[src/rtl/gtx_link_supervisor.sv]
// GTX receiver bring-up supervisor: sequences PLL lock, RX reset, byte alignment and a
// stability window, and re-runs the sequence on loss of alignment or on request.
module gtx_link_supervisor #(
    parameter int unsigned RESET_PULSE_CYCLES = 16,
    parameter int unsigned ALIGN_TIMEOUT      = 65535,
    parameter int unsigned STABLE_CYCLES      = 1024
) (
    input  logic       ref_clk,
    input  logic       reset,
    input  logic       gt_pll_locked,
    input  logic       byteisaligned,
    input  logic       force_resync,
    output logic       gt_rx_reset,
    output logic       link_up,
    output logic [2:0] state,
    output logic [7:0] retry_count
);

    typedef enum logic [2:0] {
        StWaitPll   = 3'd0,
        StRxReset   = 3'd1,
        StWaitAlign = 3'd2,
        StStabilize = 3'd3,
        StLinkUp    = 3'd4
    } state_e;

    localparam int unsigned MaxAB    = (RESET_PULSE_CYCLES > ALIGN_TIMEOUT) ?
                                       RESET_PULSE_CYCLES : ALIGN_TIMEOUT;
    localparam int unsigned TimerMax = (MaxAB > STABLE_CYCLES) ? MaxAB : STABLE_CYCLES;
    localparam int unsigned TimerW   = $clog2(TimerMax + 1);

    typedef logic [TimerW-1:0] timer_t;

    localparam timer_t RstLast    = timer_t'(RESET_PULSE_CYCLES - 1);
    localparam timer_t AlignLast  = timer_t'(ALIGN_TIMEOUT - 1);
    localparam timer_t StableLast = timer_t'(STABLE_CYCLES - 1);
    localparam timer_t TimerSat   = timer_t'(TimerMax);

    state_e     state_q, state_d;
    timer_t     timer_q, timer_d;
    logic [7:0] retry_q, retry_d;
    logic       reload;
    logic       retry_inc;

    always_ff @(posedge ref_clk) begin
        if (reset) begin
            state_q <= StWaitPll;
            timer_q <= '0;
            retry_q <= '0;
        end else begin
            state_q <= state_d;
            timer_q <= timer_d;
            retry_q <= retry_d;
        end
    end

    always_comb begin
        state_d   = state_q;
        reload    = 1'b0;
        retry_inc = 1'b0;
        // PLL loss dominates, then an explicit resync, then the normal sequence.
        if (state_q != StWaitPll && !gt_pll_locked) begin
            state_d = StWaitPll;
        end else if (force_resync &&
                     (state_q inside {StRxReset, StWaitAlign, StStabilize, StLinkUp})) begin
            state_d = StRxReset;
            reload  = 1'b1;
        end else begin
            case (state_q)
                StWaitPll: begin
                    if (gt_pll_locked) state_d = StRxReset;
                end
                StRxReset: begin
                    if (timer_q == RstLast) state_d = StWaitAlign;
                end
                StWaitAlign: begin
                    if (byteisaligned) begin
                        state_d = StStabilize;
                    end else if (timer_q == AlignLast) begin
                        state_d   = StRxReset;
                        retry_inc = 1'b1;
                    end
                end
                StStabilize: begin
                    if (!byteisaligned) begin
                        state_d   = StRxReset;
                        retry_inc = 1'b1;
                    end else if (timer_q == StableLast) begin
                        state_d = StLinkUp;
                    end
                end
                StLinkUp: begin
                    if (!byteisaligned) begin
                        state_d   = StRxReset;
                        retry_inc = 1'b1;
                    end
                end
                default: state_d = StWaitPll;
            endcase
        end

        // Timer counts cycles spent in the current state and holds at its ceiling.
        if (reload || (state_d != state_q)) begin
            timer_d = '0;
        end else if (timer_q == TimerSat) begin
            timer_d = timer_q;
        end else begin
            timer_d = timer_q + 1'b1;
        end

        if (retry_inc && (retry_q != 8'hff)) begin
            retry_d = retry_q + 8'd1;
        end else begin
            retry_d = retry_q;
        end
    end

    always_comb begin
        gt_rx_reset = (state_q == StWaitPll) || (state_q == StRxReset);
        link_up     = (state_q == StLinkUp);
        state       = state_q;
        retry_count = retry_q;
    end

endmodule

[config.mk]
export PLATFORM = asap7
export DESIGN_NAME = gtx_link_supervisor
export DESIGN_NICKNAME = d
export VERILOG_FILES = /design/src/rtl/gtx_link_supervisor.sv
export SDC_FILE = /design/constraint.sdc
export NUM_CORES = 1
export LEC_CHECK = 0
export BUFFER_PORTS_ARGS = -buffer_cell BUFx2_ASAP7_75t_R
export CAP_MARGIN = 5
export CORE_ASPECT_RATIO = 1.5
export CORE_MARGIN = 1
export CORE_UTILIZATION = 55
export CORNER = BC
export CTS_CLUSTER_SIZE = 30
export DETAILED_ROUTE_END_ITERATION = 6
export PLACE_DENSITY = 0.85
export SLEW_MARGIN = 20
export SYNTH_ARGS = -nofsm -noshare
export SYNTH_HDL_FRONTEND = slang
export SYNTH_SLANG_ARGS = --single-unit
[constraint.sdc]
# times in ps, capacitances in fF
create_clock -name ref_clk -period 610 [get_ports ref_clk]
set_clock_uncertainty 15 [all_clocks]
set_input_delay 122 -clock ref_clk [delete_from_list [all_inputs] [get_ports ref_clk]]
set_output_delay 122 -clock ref_clk [all_outputs]
set_load 2 [all_outputs]
==> summary.md, run 1 <==
| Metric | Value |
|---|---|
| Clock Tree Root | BUFx2 |
| Final Max Slew Viols | 0 |
| DR vias | approximately 1,700 |
| Top-count cell post-synth | DFFHQNx1 |
| Register bit count reported by yosys | 27 |
| Mapped Avg Cell Area | roughly 0.13 µm² |
| Drt wl/cell | approximately 1.7 µm |
| CP Launch Type | flip-flop |
| Total wire length | 431 µm |
| WL M2 | about 140 µm |
| Fin Setup TNS | 0 ps |
| DRC violations left | 0 |
| Least-Margin Pin Slew | 86.1 ps |
| Area Overhead vs Synth | 10.6% |
| Power per cell area | between 4000 and 5000 mW/mm² |
| Status | completed |
| Cell area after technology mapping | between 20 and 25 µm² |
| Hold Startpoint | retry_count[7]$_SDFFE_PP0P_ |
| Total global-route track usage | under 10% |
| Final Cell Area | 26.5 µm² |
| Nets | about 210 |
| Total gr overflow | 0 |
| Worst Path Arrival | between 300 and 400 ps |
| CTS H-tree depth | 1 |
| Placed cells | 254 |
| First-pass GRT wire length | ~700 µm |
| CP max FO | 16 |
| Unrepaired setup endpoints after global routing | no |
| Top cells by area, synth | DFFHQNx1 (33%), AND4x2 (7.3%), OR3x1 (4.7%), XOR2x2 (4.7%), AND2x2 (4.0%) |
| Clk buf depth | 2 |
| Routed wl M3 | ~250 µm |
| Final count of negative-setup-slack endpoints | 0 |
| Syn Inst Count | 187 |
| Dominant cell type by area after synthesis | DFFHQNx1 |
| Clk sinks | 27 |
| Final period util | roughly 51% |
| Layout cell share with drive strength beyond 1 | 39.5% |
| Number of buffers created by CTS | 3 |
| Largest net degree at the start of global routing | 17 |
| Hold-fix buffers, CTS | 0 |
| Vias per inst | about 6.7 |
| Post-synth top area share | between 30 and 40% |
| Postcts setup bufs | 0 |
| Crit path required time | roughly 620 ps |
| Number of antenna repair diodes | 0 |
| Number of DRC markers in iteration 0 | 33 |
| Vias in the first global route | between 1,500 and 2,000 |
| Worst min-delay path class | reg -> reg |
| Crit Path Class | reg -> reg |
| Synth warnings | 1 |
| Worst-path clk slew | approximately 33 ps |
| Slew HR | between 70% and 80% |
| GP Congestion | between 0.5 and 0.6 |
| Initial Util | a little under three fifths |
| Chip height | just over 10 µm |
| Dpl cell area | around 26 µm² |
| Async set-reset flop share out of synthesis | 0% |
| Final HPWL DP | roughly 340 µm |
| Core area | between 40 and 50 µm² |
| Minimum clock period | ~310 ps |
| Lkg Pwr | roughly 16 nW |
| Synth top cells by count | DFFHQNx1 (27), INVx1 (16), AND4x2 (15) |
| Max cap viols | 0 |
| Drt pass-1 iters | 2 |
| PortBufs | 17 |
| Final hold viol count | 0 |
| Die area | ~75 µm² |
| Worst VDD drop | ~1800 µV |
| # rows | 29 |
| Fmax | between 3000 and 4000 MHz |
| Main synth FF type | DFFHQNx1 |
| IO Pins | 18 |
| Post-CTS Resized | 0 |
| Number of antenna-violating nets in the routed design | 0 |
| Routed M4 length | 33 µm |
| Non-filler cells, final | 258 |
| Crit. End Element | flip-flop |
| Synth cell types | 32 |
| TritonCTS clock tree | built |
| Min Hold Slack | approximately 36 ps |
| Post-synthesis sequential area ratio | between 30% and 40% |
| Die width | around 7.4 µm |
| Syn_nets | 192 |
| Worst setup path start | timer_q[4]$_SDFFE_PP0N_ |
| R2R Path Start | timer_q[4]$_SDFFE_PP0N_ |
| Worst-Skew Late Latency | ~38 ps |
sequential cells by signal (all words and copies together), names as in the netlist:
| name | flops |
|---|---|
| timer_q | 16 |
| retry_count | 8 |
| state | 3 |
path summary, 6_finish.rpt:
kind / endpoint / slack, ps / depth (start not counted)
max: timer_q[11]$_SDFFE_PP0N_ / 299 / 7
min: retry_count[7]$_SDFFE_PP0P_ / 36 / 2
max reg2reg: timer_q[11]$_SDFFE_PP0N_ / 299 / 7
min reg2reg: retry_count[7]$_SDFFE_PP0P_ / 36 / 2
power breakdown:
part	switching (mW)	internal [mW]	total, mW
Clock	0.0194	0.00884	0.0283
Combinational	0.00886	0.00648	0.0154
Sequential	0.00200	0.0678	0.0698
Total	0.0303	0.0832	0.113
per-layer routing:
metal | track usage (%) | vias up | part of all wire (%)
M1 | - | 690 | -
M2 | 14.5 | 928 | 32
M3 | 17.0 | 104 | 57
M4 | 1.40 | 16 | 7.7
M5 | 2.13 | 0 | 2.3
M6 | 0 | 0 | 0
M7 | 0 | - | 0
layout make-up:
cell class / count / area [µm²]
clock buffer: 4 / 0.292
fill: 223 / 15.3
inverter: 18 / 0.831
multi-input combinational: 134 / 14.6
sequential: 27 / 7.87
tap: 58 / 1.69
timing repair buffer: 17 / 1.24
metrics by stage:
stage	total power, mW	utilization [%]	setup slack [ps]
after floorplan	0.0875	-	305
after global placement	0.0873	62.7	278
after detailed placement	0.0877	62.7	275
after CTS	0.114	63.4	300
after global routing	0.116	63.4	293
final	0.113	63.4	299
logic make-up (layout without fill, tap and decap cells):
family / Yosys count / count (layout) / share of synthesized area (%)
adder cells (fa/ha/maj): 1 / 1 / 0.547
AND/OR/NAND/NOR: 92 / 92 / 38.9
XOR/XNOR: 14 / 14 / 9.42
buffers and inverters: 26 / 39 / 6.32
flip-flops: 27 / 27 / 32.8
AO/OA/AOI/OAI: 27 / 27 / 12.0
critical path: stages (launching register included):
cell and delay (ps):
DFFHQNx1 57, OR4x2 42, OR3x1 28, OA21x2 19, OR5x1 31, OA211x2 32, XNOR2x1 38, AND4x2 36
layout by cell type, fill, tap and decap left out, drive strengths merged, types with 7 or more instances in the layout:
| cell | count |
|---|---|
| DFFHQN | 27 |
| AND2 | 11 |
| AND4 | 20 |
| OR4 | 9 |
| XNOR2 | 7 |
| AO21 | 10 |
| INV | 18 |
| XOR2 | 7 |
| NOR2 | 11 |
| AND3 | 11 |
| BUF | 21 |
| OR3 | 13 |
Power figures use the tool's default switching activity.
==> run 2: changes to the inputs <==
==> constraint.sdc (replaced) <==
# times in ps, capacitances in fF
create_clock -name ref_clk -period 320 [get_ports ref_clk]
set_clock_uncertainty 15 [all_clocks]
set_input_delay 64 -clock ref_clk [delete_from_list [all_inputs] [get_ports ref_clk]]
set_output_delay 64 -clock ref_clk [all_outputs]
set_load 2 [all_outputs]
==> summary.md, run 2 (synthesis results as in run 1) <==
| Metric | Value |
|---|---|
| Status | completed |
| # rows | 29 (unchanged) |
| Die width | 7.39 µm (unchanged) |
| Nets | 211 (+2.4%) |
| Post-CTS Resized | 0 (unchanged) |
| Max reg flops | 16 (unchanged) |
| CP max FO | 16 (unchanged) |
| Total wire length | 440 µm (+2.1%) |
| Crit. End Element | flip-flop |
| Clk sinks | 27 (unchanged) |
| TritonCTS clock tree | built |
| Crit path cell chain | OR4x2, OR3x1, OA21x2, OR5x1, OA211x2, XNOR2x1, AND4x2 |
| Vias in the first global route | 1,695 (+4.1%) |
| Total global-route track usage | 7.55% (+0.23 points) |
| Cell family with most CP delay | simple AND/OR/NAND/NOR gates |
| Hold-fix buffers, CTS | 0 (unchanged) |
| Drt wl/cell | 1.67 µm (+0.15%) |
| Initial Util | 57.3% (unchanged) |
| Hold path cells | 2 (unchanged) |
| Worst r2r dst | timer_q[11]$_SDFFE_PP0N_ |
| Pre-CTS WS | 20.2 ps (-254 ps) |
| Worst min-delay path class | in -> reg |
| Worst Path Arrival | 319 ps (-6 ps) |
| Largest net degree at the start of global routing | 17 (unchanged) |
| Postcts setup bufs | 0 (unchanged) |
| Fillcell total | 228 (+2.2%) |
| Worst-Skew Late Latency | 38 ps (about the same) |
| Clock Tree Root | BUFx2 |
| Final Util | 64.8% (+1.4 points) |
| Slew HR | 72.7% (-0.34 points) |
| Worst VDD drop | 4640 µV (+160%) |
| Final period util | 95.1% (+44 points) |
| Min Hold Slack | 21.7 ps (-14.5 ps) |
| Unrepaired setup endpoints after global routing | no |
| Top reg by flops | timer_q |
| Final hold viol count | 0 (unchanged) |
| Chip height | 10.1 µm (unchanged) |
| Worst-path clk slew | 34 ps (about the same) |
| CP Launch Type | flip-flop |
| Max incr delay on CP | 51 ps (-5 ps) |
| CP Buf/Inv Count | 0 (unchanged) |
| IO Pins | 18 (unchanged) |
| Vias per inst | 6.57 (-2.5%) |
| Clk buf depth | 2 (unchanged) |
| Drt pass-1 iters | 4 (+2) |
| Final Max Slew Viols | 0 (unchanged) |
| Number of antenna repair diodes | 0 (unchanged) |
| Area Overhead vs Synth | 13.1% |
| DR vias | 1,727 (-0.63%) |
| Hold Startpoint | reset |
| Number of antenna-violating nets in the routed design | 0 (unchanged) |
| Fmax | 3280 MHz (+2.2%) |
| Least-Margin Pin Slew | 87.2 ps (+1.10 ps) |
| Critical path's slowest cell | DFFHQNx1 |
| Number of DRC markers in iteration 0 | 28 (-15%) |
| Layout cell share with drive strength beyond 1 | 41.0% (+1.5 points) |
| Max cap viols | 0 (unchanged) |
| Power per cell area | 8710 mW/mm² (+100%) |
| Lkg Pwr | 17.3 nW (+5.9%) |
| Die area | 74.6 µm² (unchanged) |
| GP Congestion | 0.486 (-5.0%) |
| Crit Path Class | reg -> reg |
| Core area | 41.9 µm² (unchanged) |
| First-pass GRT wire length | 727 µm (+4.2%) |
| R2R depth | 7 (unchanged) |
| Total gr overflow | 0 (unchanged) |
| DRC violations left | 0 (unchanged) |
| R2R Path Start | timer_q[5]$_SDFFE_PP0N_ |
| Crit path required time | 335 ps (-289 ps) |
| Final count of negative-setup-slack endpoints | 0 (unchanged) |
| Number of buffers created by CTS | 3 (unchanged) |
| Min-Delay Endpoint | retry_count[7]$_SDFFE_PP0P_ |
| PortBufs | 17 (unchanged) |
| Most frequent cells in the layout | DFFHQNx1 (27), BUFx2 (20), INVx1 (16), AND4x2 (15), OR3x1 (13) |
| Minimum clock period | 304 ps (-6.82 ps) |
| Final HPWL DP | 338 µm (+0.69%) |
| Setup ws final | 15.6 ps (-283 ps) |
| Commonest non-fill, non-tap cell in the layout | DFFHQNx1 |
| Fin Setup TNS | 0 ps (unchanged) |
| Worst R2R Setup Slack | 16 ps (-283 ps) |
| CTS H-tree depth | 1 (unchanged) |
run 2: cell types whose count changed in the layout (fill, tap and decap cells not counted), sizes merged:
cell and change:
BUF +5
run 2: layout make-up:
cell class / instances / area (µm²) / share of cell area, %
timing repair buffer: 22 / 1.68 / 6.18
inverter: 18 / 0.831 / 3.06
multi-input combinational: 134 / 14.6 / 53.8
sequential: 27 / 7.87 / 29.0
tap: 58 / 1.69 / 6.23
clock buffer: 4 / 0.452 / 1.67
run 2: where the power goes:
part           internal (mW)  leakage [nW]  switching (mW)
logic                 0.0123          12.5          0.0175
clock network         0.0342         0.359          0.0391
registers              0.129          4.45         0.00377
run 2: metrics by stage:
| step | power, mW | area, µm² | cells |
|---|---|---|---|
| floorplan | 0.167 | 24.0 | 187 |
| global placement | 0.167 | 26.7 | 259 |
| detailed placement | 0.167 | 26.7 | 259 |
| CTS | 0.236 | 27.1 | 263 |
| global route | 0.240 | 27.1 | 263 |
| finish | 0.236 | 27.1 | 263 |
run 2: how the worst max path moves through the flow:
| stage | from | endpoint | slack [ps] | cells past startpoint |
|---|---|---|---|---|
| finish | timer_q[5]$_SDFFE_PP0N_ | timer_q[11]$_SDFFE_PP0N_ | 16 | 7 |
| global route | timer_q[5]$_SDFFE_PP0N_ | timer_q[11]$_SDFFE_PP0N_ | 10 | 7 |
| CTS | timer_q[5]$_SDFFE_PP0N_ | timer_q[11]$_SDFFE_PP0N_ | 18 | 7 |
| detailed placement | timer_q[5]$_SDFFE_PP0N_ | timer_q[0]$_SDFFE_PP0N_ | 20 | 7 |
| global placement | timer_q[5]$_SDFFE_PP0N_ | timer_q[1]$_SDFFE_PP0N_ | 24 | 7 |
| floorplan | timer_q[4]$_SDFFE_PP0N_ | timer_q[8]$_SDFFE_PP0N_ | 32 | 8 |
run 2: per-layer routing:
layer | global-route usage (%) | vias to the layer above | routed length, µm
M1 | - | 701 | -
M2 | 14.5 | 929 | 148
M3 | 18.0 | 84 | 253
M4 | 1.35 | 13 | 25
M5 | 2.02 | 0 | 12
M6 | 0 | 0 | 0
M7 | 0 | - | 0
run 2: worst register-to-register path, stage by stage, from the launching register on:
cell,delay (ps)
DFFHQNx1,51
OR4x2,41
OR3x1,27
OA21x2,19
OR5x1,32
OA211x2,33
XNOR2x1,40
AND4x2,38
